[src/rtl/uart_lcd_char_router.sv]
// Routes bytes popped from the UART RX FIFO to the LCD1602 driver. Printable
// characters and backspace are sent as an address command followed by a data
// write. CR, LF and FF adjust the cursor, and FF also clears the display.
// Every decoded byte is optionally echoed to the UART TX.
//
// Ports:
//   clk_50MHz            system clock
//   reset                asynchronous active-low reset
//   fifo_empty           RX FIFO empty flag
//   fifo_rd_data[7:0]    RX FIFO head byte
//   fifo_rd              one-cycle pop strobe
//   lcd_valid/lcd_ready  LCD transfer handshake
//   lcd_rs               0 = command, 1 = data
//   lcd_data[7:0]        command or character byte
//   echo_valid/ready     TX echo handshake
//   echo_data[7:0]       echoed byte
//   cursor_row           current line
//   cursor_col[3:0]      current column
module uart_lcd_char_router #(
  parameter int unsigned COLS    = 16,
  parameter bit          ECHO_EN = 1'b1
) (
  input  logic       clk_50MHz,
  input  logic       reset,
  input  logic       fifo_empty,
  input  logic [7:0] fifo_rd_data,
  output logic       fifo_rd,
  output logic       lcd_valid,
  input  logic       lcd_ready,
  output logic       lcd_rs,
  output logic [7:0] lcd_data,
  output logic       echo_valid,
  input  logic       echo_ready,
  output logic [7:0] echo_data,
  output logic       cursor_row,
  output logic [3:0] cursor_col
);

  localparam int unsigned CW = 4;
  localparam logic [CW-1:0] LAST_COL = CW'(COLS - 1);

  typedef enum logic [2:0] {IDLE, ADDR, CHAR, CLEAR, ECHO} state_t;

  state_t        state_q, state_d;
  logic [7:0]    byte_q, byte_d;
  logic          row_d;
  logic [CW-1:0] col_d;
  logic          fifo_rd_d, lcd_valid_d, lcd_rs_d, echo_valid_d;
  logic [7:0]    lcd_data_d, echo_data_d;
  logic          lcd_done;
  logic          is_print;
  logic          adv_row, back_row;
  logic [CW-1:0] adv_col, back_col;

  assign is_print = (fifo_rd_data >= 8'h20) && (fifo_rd_data <= 8'h7E);

  // Cursor one position forward, wrapping line 1 back to line 0
  always_comb begin
    if (cursor_col == LAST_COL) begin
      adv_col = '0;
      adv_row = ~cursor_row;
    end else begin
      adv_col = cursor_col + CW'(1);
      adv_row = cursor_row;
    end
  end

  // Cursor one position back; the home position does not move
  always_comb begin
    back_row = cursor_row;
    back_col = cursor_col;
    if (cursor_col != '0) begin
      back_col = cursor_col - CW'(1);
    end else if (cursor_row) begin
      back_row = 1'b0;
      back_col = LAST_COL;
    end
  end

  // State and registered outputs
  always_ff @(posedge clk_50MHz or negedge reset) begin
    if (!reset) begin
      state_q    <= IDLE;
      byte_q     <= '0;
      fifo_rd    <= 1'b0;
      lcd_valid  <= 1'b0;
      lcd_rs     <= 1'b0;
      lcd_data   <= '0;
      echo_valid <= 1'b0;
      echo_data  <= '0;
      cursor_row <= 1'b0;
      cursor_col <= '0;
    end else begin
      state_q    <= state_d;
      byte_q     <= byte_d;
      fifo_rd    <= fifo_rd_d;
      lcd_valid  <= lcd_valid_d;
      lcd_rs     <= lcd_rs_d;
      lcd_data   <= lcd_data_d;
      echo_valid <= echo_valid_d;
      echo_data  <= echo_data_d;
      cursor_row <= row_d;
      cursor_col <= col_d;
    end
  end

  // Next state and next output values
  always_comb begin
    state_d      = state_q;
    byte_d       = byte_q;
    row_d        = cursor_row;
    col_d        = cursor_col;
    fifo_rd_d    = 1'b0;
    lcd_valid_d  = lcd_valid;
    lcd_rs_d     = lcd_rs;
    lcd_data_d   = lcd_data;
    echo_valid_d = echo_valid;
    echo_data_d  = echo_data;
    lcd_done     = 1'b0;

    case (state_q)
      IDLE: begin
        if (!fifo_rd) begin
          fifo_rd_d = !fifo_empty;
        end else begin
          // Pop cycle: capture and decode the head byte
          byte_d      = fifo_rd_data;
          echo_data_d = fifo_rd_data;
          if (is_print) begin
            state_d     = ADDR;
            lcd_valid_d = 1'b1;
            lcd_rs_d    = 1'b0;
            lcd_data_d  = {1'b1, cursor_row, 2'b00, cursor_col};
          end else begin
            case (fifo_rd_data)
              8'h08: begin
                state_d     = ADDR;
                lcd_valid_d = 1'b1;
                lcd_rs_d    = 1'b0;
                lcd_data_d  = {1'b1, back_row, 2'b00, back_col};
              end
              8'h0C: begin
                state_d     = CLEAR;
                lcd_valid_d = 1'b1;
                lcd_rs_d    = 1'b0;
                lcd_data_d  = 8'h01;
              end
              8'h0D: begin
                col_d = '0;
                if (ECHO_EN) begin
                  state_d      = ECHO;
                  echo_valid_d = 1'b1;
                end
              end
              8'h0A: begin
                row_d = ~cursor_row;
                if (ECHO_EN) begin
                  state_d      = ECHO;
                  echo_valid_d = 1'b1;
                end
              end
              default: ;
            endcase
          end
        end
      end
      ADDR: begin
        if (lcd_ready) begin
          state_d    = CHAR;
          lcd_rs_d   = 1'b1;
          lcd_data_d = (byte_q == 8'h08) ? 8'h20 : byte_q;
        end
      end
      CHAR: begin
        if (lcd_ready) begin
          lcd_done = 1'b1;
          if (byte_q == 8'h08) begin
            row_d = back_row;
            col_d = back_col;
          end else begin
            row_d = adv_row;
            col_d = adv_col;
          end
        end
      end
      CLEAR: begin
        if (lcd_ready) begin
          lcd_done = 1'b1;
          row_d    = 1'b0;
          col_d    = '0;
        end
      end
      ECHO: begin
        if (echo_ready) begin
          state_d      = IDLE;
          echo_valid_d = 1'b0;
          // FIFO cannot have drained since the last pop, so pop right away
          fifo_rd_d    = !fifo_empty;
        end
      end
      default: state_d = IDLE;
    endcase

    // Last LCD transfer of the byte: move to echo or straight back to idle
    if (lcd_done) begin
      lcd_valid_d = 1'b0;
      if (ECHO_EN) begin
        state_d      = ECHO;
        echo_valid_d = 1'b1;
      end else begin
        state_d   = IDLE;
        fifo_rd_d = !fifo_empty;
      end
    end
  end

endmodule

[config.mk]
export PLATFORM = asap7
export DESIGN_NAME = uart_lcd_char_router
export DESIGN_NICKNAME = d
export VERILOG_FILES = /design/src/rtl/uart_lcd_char_router.sv
export SDC_FILE = /design/constraint.sdc
export NUM_CORES = 1
export LEC_CHECK = 0
export ABC_AREA = 1
export BUFFER_PORTS_ARGS = -buffer_cell BUFx3_ASAP7_75t_R
export CORE_UTILIZATION = 55
export CORNER = BC
export DETAILED_ROUTE_END_ITERATION = 10
export PLACE_DENSITY = 0.89
export SLEW_MARGIN = 5
export SYNTH_ARGS = -nofsm -noshare
export SYNTH_HDL_FRONTEND = slang
export SYNTH_SLANG_ARGS = --single-unit
[constraint.sdc]
# times in ps, capacitances in fF
create_clock -name clk_50MHz -period 320 [get_ports clk_50MHz]
set_clock_uncertainty 20 [all_clocks]
set_input_delay 96 -clock clk_50MHz [delete_from_list [all_inputs] [get_ports clk_50MHz]]
set_output_delay 96 -clock clk_50MHz [all_outputs]
set_load 10 [all_outputs]
==> metrics.md, run 1 <==
| Metric | Value |
|---|---|
| Result of the run | complete, no violations |
| Total GRT Usage | 8.43% |
| RePlAce Congestion | 0.534 |
| Switching part of the total power | 56.9% |
| Warning count from the yosys run | 1 |
| Post-CTS Setup Repair Bufs | 0 |
| Vertical die dimension | 9.46 µm |
| Vias in the first global route | 2194 |
| Fmax achieved | 3630 MHz |
| Part of the Yosys area used for sequential elements | 34.7% |
| H-tree depth | 1 |
| Final Total Pwr | 1010 µW |
| Remaining antenna violation count | 0 |
| Total length of routed wires | 560 µm |
| Post-detailed-route via-to-cell ratio | 5.99 |
| Number of optimization iterations in the first detailed-route pass | 3 |
| Max-cap check violation count | 0 |
| Number of input and output port buffers inserted | 37 |
| Final max-slew violation count | 0 |
| Clock tree from TritonCTS | built |
| Number of design rule violations left after detail routing | 0 |
| Die boundary width | 9.46 µm |
| Num ports | 38 |
| Slew of the pin with the lowest slew margin | 77.0 ps |
| Min-Delay Path Class | flip-flop to flip-flop |
| Finish-stage setup viols | 0 |
| Sinks on the clock net | 28 |
| Post-CTS Hold Buffers | 0 |
| First-pass GRT wire length | 976 µm |
| Total Die Area | 89.4 µm² |
| Routed vias | 2236 |
| Utilization after layout | 67.5% |
| Critical Setup Path Class | flip-flop to primary output |
| Part of the power in the clock network | 5.7% |
| Share of post-route cells with drive strength above 1 | 20.4% |
| Clock buffer count from CTS | 3 |
| Leakage power | 0.0188 µW |
| Final number of hold-violating endpoints | 0 |
| Most common library cell in the layout ignoring fill and taps | INVx1_ASAP7_75t_R |
| Arrival time of data at the critical path endpoint | 160 ps |
| Setup TNS | 0 ps |
| Core area | 53.9 µm² |
| Switching power of the nets | 574 µW |
| Latest clock arrival within the worst-skew pair | 40 ps |
| Type of destination of the critical path | primary output |
| Synth-to-Final Area Change | 19.1% |
| Share of the clock period used by the worst path | 86.1% |
| FP Rows | 27 |
| Finished Cell Area | 36.4 µm² |
| Pin count of the biggest net entering global routing | 29 |
| Synth Area per Inst | 0.119 µm² |
| Post-synth design cell area | 30.6 µm² |
| Headroom to the max-slew limit | 75.9% |
| Synth Instances | 256 |
| Total half-perimeter wirelength after legalization and detailed placement | 460 µm |
| Total global routing overflow | 0 |
| Part of the total power dissipated in sequential elements | 23.5% |
| Highest-count cells in the layout ignoring fill and taps | INVx1_ASAP7_75t_R, NAND2x1_ASAP7_75t_R, BUFx3_ASAP7_75t_R |
| Number of inserted diodes | 0 |
| Iter 0 DRT Violations | 18 |
| Area after DPL | 36.1 µm² |
| Clock root cell | BUFx2_ASAP7_75t_R |
| Maximum resistive drop on vdd | 4770 µV |
| Required time reported for the critical path endpoint | 204 ps |
| Largest fanout on the critical path | 5 |
| Number of storage elements in the synthesis netlist | 28 |
| Reg clk slew, reported paths | 36 ps |
| Yosys cell types | 22 |
| Total Nets Final | 333 |
| Resized Gates After CTS | 0 |
| Routed wire length per instance | 1.50 µm |
| Final min period | 276 ps |
| Clk buf depth | 2 |
| Internal power of the cells | 435 µW |
| CP startpoint kind | flip-flop |
| Share of power burned in combinational logic | 70.9% |
| Unrepaired setup endpoints after global routing | no |
| Ratio of total power to cell area | 27700 nW/µm² |
| Initial Utilization | 56.7% |
## synth_stat cells
cell type / instances / area, µm²
OAI21x1_ASAP7_75t_R: 26 / 3.03
AO21x1_ASAP7_75t_R: 22 / 1.92
BUFx3_ASAP7_75t_R: 1 / 0.0875
BUFx2_ASAP7_75t_R: 3 / 0.219
OR2x2_ASAP7_75t_R: 1 / 0.0875
AOI21x1_ASAP7_75t_R: 14 / 1.63
DFFASRHQNx1_ASAP7_75t_R: 28 / 10.6
AND2x2_ASAP7_75t_R: 6 / 0.525
NOR2x1_ASAP7_75t_R: 27 / 2.36
BUFx6f_ASAP7_75t_R: 1 / 0.146
TIEHIx1_ASAP7_75t_R: 1 / 0.0437
OA21x2_ASAP7_75t_R: 4 / 0.408
NAND3x1_ASAP7_75t_R: 3 / 0.481
NOR2x2_ASAP7_75t_R: 4 / 0.583
NAND2x2_ASAP7_75t_R: 5 / 0.729
INVx2_ASAP7_75t_R: 2 / 0.117
INVx3_ASAP7_75t_R: 1 / 0.0729
NAND2x1_ASAP7_75t_R: 43 / 3.76
XOR2x2_ASAP7_75t_R: 1 / 0.160
AND3x1_ASAP7_75t_R: 14 / 1.22
NOR3x1_ASAP7_75t_R: 2 / 0.321
INVx1_ASAP7_75t_R: 47 / 2.06
## stage by stage
step	hold WS (ps)	worst slack, ps	cells
final	20.2	44.5	373
after global routing	20.6	39.3	373
after CTS	19.9	44.8	373
after detailed placement	19.3	37.1	369
after global placement	19.7	39.5	369
after floorplan	18.0	57.2	283
## registers in the layout (all words and copies together) (netlist names)
signal      flops
lcd_data        8
state_q         3
echo_valid      1
lcd_rs          1
fifo_rd         1
cursor_col      4
lcd_valid       1
byte_q          8
cursor_row      1
## cells by family (layout without fill, tap and decap cells)
| group | count (synthesis) | count (layout) | synth area share [%] |
|---|---|---|---|
| AO/OA/AOI/OAI | 66 | 66 | 22.9 |
| XOR/XNOR | 1 | 1 | 0.524 |
| buffers and inverters | 55 | 91 | 8.82 |
| flip-flops | 28 | 28 | 34.7 |
| other | 1 | 28 | 0.143 |
| AND/OR/NAND/NOR | 105 | 105 | 32.9 |
## critical path, stage by stage (launching register included)
cell,delay [ps]
DFFASRHQNx1_ASAP7_75t_R,63
INVx1_ASAP7_75t_R,28
BUFx3_ASAP7_75t_R,27
## area by class of cell
| type | count | area (µm²) |
|---|---|---|
| tap | 54 | 1.57 |
| clock inverter | 1 | 0.0729 |
| timing repair buffer | 37 | 3.24 |
| sequential | 28 | 10.6 |
| inverter | 50 | 2.25 |
| tie | 28 | 1.22 |
| multi-input combinational | 172 | 17.2 |
| clock buffer | 3 | 0.219 |
| fill | 313 | 17.5 |
## path summary, 6_finish.rpt
path                               start       endpoint  slack, ps  cells past startpoint
min reg2reg                    lcd_valid      lcd_valid         20                      1
max                        cursor_col[3]  cursor_col[3]         44                      2
min in group asynchronous          reset    lcd_data[1]         37                      1
max in group asynchronous          reset      byte_q[3]        225                      1
max reg2reg                   state_q[0]    lcd_data[6]         53                      8
min                            lcd_valid      lcd_valid         20                      1
## power by group through the flow
stage | Clock (µW) | Combinational, µW | Sequential [µW]
after floorplan | 0 | 609 | 235
after CTS | 57.2 | 718 | 237
after detailed placement | 0 | 716 | 241
after global placement | 0 | 711 | 240
final | 57.2 | 715 | 237
after global routing | 62.6 | 747 | 240
## metal layers
layer	vias up	global-route usage, %	wire length, µm
M2	1196	18.9	204
M6	0	0	0
M3	129	17.5	282
M7	-	0	0
M1	894	-	-
M4	17	2.54	57
M5	0	1.93	15
Note: power is estimated with default switching activity, not from simulation.
==> run 2, diff against run 1 <==
ABC_AREA = not set   (was 1)
CORE_MARGIN = 0.5   (was not set)
==> run 2 against run 1 <==
Effect of this change: core utilization increased by 0.13 points; total power is 7.4% higher; design area is 7.0% lower; final cell count is 12% lower; first-iteration DRC count increased by 39%; worst hold slack got worse by 2.1 ps; combinational power is essentially flat; critical path depth did not move; flip-flop and latch count unchanged; via count down 0.94%; critical endpoint is now cursor_col[0].
==> metrics.md, run 2 <==
| Metric | Value |
|---|---|
| Result of the run | complete, no violations |
| Worst flop-to-flop path endpoint | lcd_data[4] |
| Placement-stage worst setup slack | 28.0 ps |
| Max-cap check violation count | 0 |
| Vias in the first global route | 2021 |
| Most common library cell in the layout ignoring fill and taps | BUFx3_ASAP7_75t_R |
| Leading area contributor after synthesis | DFFASRHQNx1_ASAP7_75t_R |
| Vertical die dimension | 8.22 µm |
| Warning count from the yosys run | 1 |
| Required time reported for the critical path endpoint | 204 ps |
| Share of the clock period used by the worst path | 86.9% |
| Registers with the most flip-flops | byte_q x8, lcd_data x8, cursor_col x4 |
| Area share of the largest cell type after synthesis | 37.0% |
| Synth top area cells | DFFASRHQNx1_ASAP7_75t_R, AO21x1_ASAP7_75t_R, INVx1_ASAP7_75t_R |
| Total Die Area | 67.5 µm² |
| Finish-stage setup viols | 0 |
| Internal power of the cells | 512 µW |
| Setup TNS | 0 ps |
| Routed wire length per instance | 1.62 µm |
| Routed vias | 2215 |
| Register area | 10.6 µm² |
| Clock root cell | BUFx2_ASAP7_75t_R |
| Layout filler cell count | 288 |
| Latest clock arrival within the worst-skew pair | 40 ps |
| End of the critical path | cursor_col[0] |
| Part of the total power dissipated in sequential elements | 28.5% |
| Critical Setup Path Class | flip-flop to primary output |
| Number of optimization iterations in the first detailed-route pass | 4 |
| Synth Area per Inst | 0.131 µm² |
| Utilization after layout | 67.7% |
| Post-layout worst setup margin | 41.8 ps |
| Fmax achieved | 3590 MHz |
| Total length of routed wires | 532 µm |
| Final max-slew violation count | 0 |
| Remaining antenna violation count | 0 |
| Finished Cell Area | 33.9 µm² |
| Clock buffer count from CTS | 3 |
| Die boundary width | 8.22 µm |
| FP Rows | 26 |
| Area after DPL | 33.6 µm² |
| Post-synth design cell area | 28.7 µm² |
| Initial Utilization | 57.3% |
| Resized Gates After CTS | 0 |
| Total half-perimeter wirelength after legalization and detailed placement | 417 µm |
| Unrepaired setup endpoints after global routing | no |
| Type of destination of the critical path | primary output |
| Core area | 50.0 µm² |
| Ratio of total power to cell area | 32000 nW/µm² |
| Multi-input gate area | 15.3 µm² |
| Sinks on the clock net | 28 |
| Primary FF master, synth | DFFASRHQNx1_ASAP7_75t_R |
| Post-CTS Hold Buffers | 0 |
| Highest-count cells in the layout ignoring fill and taps | BUFx3_ASAP7_75t_R, INVx1_ASAP7_75t_R, DFFASRHQNx1_ASAP7_75t_R, TIEHIx1_ASAP7_75t_R, AO21x1_ASAP7_75t_R |
| Headroom to the max-slew limit | 73.6% |
| Total GRT Usage | 10.3% |
| Pin count of the biggest net entering global routing | 29 |
| Yosys cell types | 37 |
| Maximum resistive drop on vdd | 5380 µV |
| Async set or reset register ratio after synthesis | 100% |
| Length in cells of the worst reg-to-reg path | 5 |
| Post-CTS Setup Repair Bufs | 0 |
| Reg clk slew, reported paths | 37 ps |
| Number of design rule violations left after detail routing | 0 |
| Iter 0 DRT Violations | 25 |
| Leakage power | 0.0169 µW |
| RePlAce Congestion | 0.526 |
| Part of the Yosys area used for sequential elements | 37.0% |
| First-pass GRT wire length | 894 µm |
| Clk buf depth | 2 |
| Largest fanout on the critical path | 10 |
| H-tree depth | 1 |
| Final number of hold-violating endpoints | 0 |
| Most common cell in the synthesized netlist | INVx1_ASAP7_75t_R |
| Worst setup path start | cursor_col[0] |
| Total Nets Final | 290 |
| Arrival time of data at the critical path endpoint | 162 ps |
| Number of storage elements in the synthesis netlist | 28 |
| Switching part of the total power | 52.7% |
| Clock tree from TritonCTS | built |
| Final min period | 278 ps |
| Number of inserted diodes | 0 |
| Reg2Reg Launch Point | state_q[2] |
| Switching power of the nets | 571 µW |
| Synth-to-Final Area Change | 18.2% |
| CP startpoint kind | flip-flop |
| Total global routing overflow | 0 |
| Post-synth top cells | INVx1_ASAP7_75t_R, DFFASRHQNx1_ASAP7_75t_R, AO21x1_ASAP7_75t_R |
| Number of input and output port buffers inserted | 37 |
| Num ports | 38 |
| Share of post-route cells with drive strength above 1 | 30.8% |
| Final Total Pwr | 1080 µW |
| Min-Delay Path Class | flip-flop to flip-flop |
| Synth Instances | 218 |
| Share of power burned in combinational logic | 66.2% |
| Setup slack of the most critical reg-to-reg path | 64 ps |
| Post-detailed-route via-to-cell ratio | 6.75 |
| Slew of the pin with the lowest slew margin | 84.5 ps |
| Part of the power in the clock network | 5.3% |
-- run 2: changes by cell type in the layout (fill, tap and decap cells not counted), sizes merged, moves of 3 or more --
cell   change
OR2        +3
OR5        +3
AND4       +3
OA211      +4
NOR2      -27
AND2       +6
NAND2     -32
INV       -14
OR3       +13
OA21       +5
OAI22      +4
AO21       -4
OAI21     -18
-- run 2: area by class of cell --
class,count,area share [%]
tie,28,3.62
clock buffer,3,0.646
timing repair buffer,38,9.82
clock inverter,1,0.215
tap,52,4.48
inverter,36,4.65
multi-input combinational,142,45.2
sequential,28,31.4
-- run 2: per-stage QoR --
stage	hold WS, ps	std cells
6_report	18.1	328
5_1_grt	19.9	328
4_1_cts	18.5	328
3_5_place_dp	18.3	324
3_3_place_gp	18.0	324
2_1_floorplan	16.8	245
-- run 2: per-layer routing --
layer	part of all wire (%)	GRT usage (%)	wire length, µm	vias to the layer above
M1	-	-	-	839
M7	0	0	0	-
M3	52	21.1	274	144
M4	8.8	2.22	47	18
M5	2.3	2.58	12	0
M2	37	24.1	197	1214
M6	0	0	0	0
-- run 2: cells by family (layout without fill, tap and decap cells) --
| family | Yosys count | in the layout | share of synthesized area [%] |
|---|---|---|---|
| flops | 28 | 28 | 37.0 |
| other cells | 1 | 28 | 0.153 |
| compound gates | 67 | 67 | 27.5 |
| buf+inv | 47 | 78 | 9.36 |
| simple gates | 75 | 75 | 26.0 |
-- run 2: how the worst min path moves through the flow --
| stage | startpoint | to | cells past startpoint |
|---|---|---|---|
| CTS | lcd_rs | lcd_rs | 1 |
| floorplan | lcd_data[7] | lcd_data[7] | 1 |
| global placement | lcd_data[1] | lcd_data[1] | 1 |
| detailed placement | lcd_data[1] | lcd_data[1] | 1 |
| finish | lcd_rs | lcd_rs | 1 |
| global route | lcd_rs | lcd_rs | 1 |
-- run 2: power groups by stage --
stage / registers [µW] / logic (µW) / clock network, µW
3_3_place_gp: 311 / 712 / 0
6_report: 308 / 717 / 57.5
3_5_place_dp: 312 / 717 / 0
5_1_grt: 313 / 742 / 60.4
4_1_cts: 308 / 718 / 57.0
2_1_floorplan: 268 / 645 / 0
-- run 2: critical path: stages (launching register included) --
cell and delay, ps:
DFFASRHQNx1_ASAP7_75t_R 74, INVx1_ASAP7_75t_R 23, BUFx3_ASAP7_75t_R 26
==> run 3, diff against run 2 <==
CTS_CLUSTER_DIAMETER = 25   (was not set)
PLACE_DENSITY = 0.78   (was 0.89)
==> run 3 against run 2 <==
Effect of this change: count of clock-buffer cells in the layout unchanged; total power about the same; sequential power about the same; non-clock buffer count unchanged; routed wire length increased by 0.75%; critical path type unchanged.
==> metrics.md, run 3 (synthesized netlist as in run 2, its figures left out) <==
| Metric | Value |
|---|---|
| Result of the run | complete, no violations |
| Critical Setup Path Class | flip-flop to primary output |
| Maximum resistive drop on vdd | 5090 µV |
| Max-cap check violation count | 0 |
| Sinks on the clock net | 28 |
| Total half-perimeter wirelength after legalization and detailed placement | 418 µm |
| Synth-to-Final Area Change | 18.2% |
| M2 GRT Util | 24.9% |
| Number of input and output port buffers inserted | 37 |
| Die boundary width | 8.22 µm |
| Multi-input gate area | 15.3 µm² |
| Min-Delay Path Class | flip-flop to flip-flop |
| Clock buffer count from CTS | 3 |
| Most common library cell in the layout ignoring fill and taps | BUFx3_ASAP7_75t_R |
| Internal power of the cells | 513 µW |
| Final Total Pwr | 1080 µW |
| Total Die Area | 67.5 µm² |
| FP Rows | 26 |
| Post-CTS Setup Repair Bufs | 0 |
| Highest-count cells in the layout ignoring fill and taps | BUFx3_ASAP7_75t_R, INVx1_ASAP7_75t_R, DFFASRHQNx1_ASAP7_75t_R, TIEHIx1_ASAP7_75t_R, AO21x1_ASAP7_75t_R |
| Area after DPL | 33.6 µm² |
| Share of post-route cells with drive strength above 1 | 30.8% |
| Fmax achieved | 3570 MHz |
| Ratio of total power to cell area | 32000 nW/µm² |
| Total Nets Final | 290 |
| Part of the total power dissipated in sequential elements | 28.4% |
| Final min period | 280 ps |
| Routed wire length per instance | 1.63 µm |
| Finished Cell Area | 33.9 µm² |
| Total global routing overflow | 0 |
| Slew of the pin with the lowest slew margin | 86.0 ps |
| Num ports | 38 |
| Setup TNS | 0 ps |
| Remaining antenna violation count | 0 |
| Vias in the first global route | 2009 |
| RePlAce Congestion | 0.518 |
| Total length of routed wires | 536 µm |
| Number of optimization iterations in the first detailed-route pass | 3 |
| Post-detailed-route via-to-cell ratio | 6.79 |
| Latest clock arrival within the worst-skew pair | 39 ps |
| Core area | 50.0 µm² |
| CP startpoint kind | flip-flop |
| Required time reported for the critical path endpoint | 204 ps |
| Finish-stage setup viols | 0 |
| Clock tree from TritonCTS | built |
| Resized Gates After CTS | 0 |
| Switching part of the total power | 52.7% |
| Switching power of the nets | 571 µW |
| Clk buf depth | 2 |
| Part of the power in the clock network | 5.3% |
| Routed vias | 2226 |
| Register area | 10.6 µm² |
| Reg clk slew, reported paths | 38 ps |
| Headroom to the max-slew limit | 73.1% |
| Iter 0 DRT Violations | 29 |
| Final number of hold-violating endpoints | 0 |
| Layout filler cell count | 290 |
| Initial Utilization | 57.3% |
| Layer carrying the most global-route usage | M2 |
| Leakage power | 0.0169 µW |
| Unrepaired setup endpoints after global routing | no |
| Hold WS | 18.5 ps |
| First-pass GRT wire length | 887 µm |
| Clock root cell | BUFx2_ASAP7_75t_R |
| Share of the clock period used by the worst path | 87.5% |
| Arrival time of data at the critical path endpoint | 164 ps |
| Vertical die dimension | 8.22 µm |
| Number of design rule violations left after detail routing | 0 |
| Pin count of the biggest net entering global routing | 29 |
| Registers with the most flip-flops | byte_q x8, lcd_data x8, cursor_col x4 |
| Total GRT Usage | 10.3% |
| M4 capacity usage during global routing | 1.66% |
| Number of inserted diodes | 0 |
| Type of destination of the critical path | primary output |
| GRT M3 Usage | 20.8% |
| Final max-slew violation count | 0 |
| Share of power burned in combinational logic | 66.3% |
| H-tree depth | 1 |
| Post-CTS Hold Buffers | 0 |
| Largest fanout on the critical path | 10 |
## run 3: cell counts in the layout (fill, tap and decap cells not counted)
Identical to the previous run, type by type.
## run 3: power by group through the flow
stage	sequential (µW)	combinational, µW	clock (µW)
finish	308	718	57.3
CTS	308	717	57.6
global route	314	743	60.5
detailed placement	312	716	0
global placement	311	714	0
floorplan	268	645	0
## run 3: worst paths after layout
| path | slack, ps | depth (start not counted) | start | to |
|---|---|---|---|---|
| worst min register to register | 19 | 1 | lcd_rs | lcd_rs |
| min in group asynchronous | 36 | 1 | reset | echo_valid |
| max in group asynchronous | 225 | 1 | reset | lcd_data[4] |
| worst max register to register | 63 | 5 | state_q[2] | lcd_data[4] |
| worst min-delay path | 19 | 1 | lcd_rs | lcd_rs |
| worst max-delay path | 40 | 2 | cursor_col[0] | cursor_col[0] |
## run 3: area by class of cell
type,count,area share [%]
clock buffer,3,0.646
clock inverter,1,0.215
inverter,36,4.65
multi-input combinational,142,45.2
sequential,28,31.4
tap,52,4.48
tie,28,3.62
timing repair buffer,38,9.82
## run 3: critical path, cell delays in order, from the launching register on
cell	delay (ps)
DFFASRHQNx1_ASAP7_75t_R	74
INVx1_ASAP7_75t_R	23
BUFx3_ASAP7_75t_R	26
## run 3: layer usage
| layer | routed length, µm | vias up |
|---|---|---|
| M1 | - | 839 |
| M2 | 204 | 1240 |
| M3 | 272 | 127 |
| M4 | 44 | 20 |
| M5 | 13 | 0 |
| M6 | 0 | 0 |
| M7 | 0 | - |
## run 3: stage by stage
step                      setup WS (ps)  util [%]  cells
final                              39.9      67.7    328
after detailed placement           26.8      67.1    324
after floorplan                    56.8         -    245
after global routing               34.6      67.7    328
after global placement             27.7      67.1    324
after CTS                          39.9      67.7    328
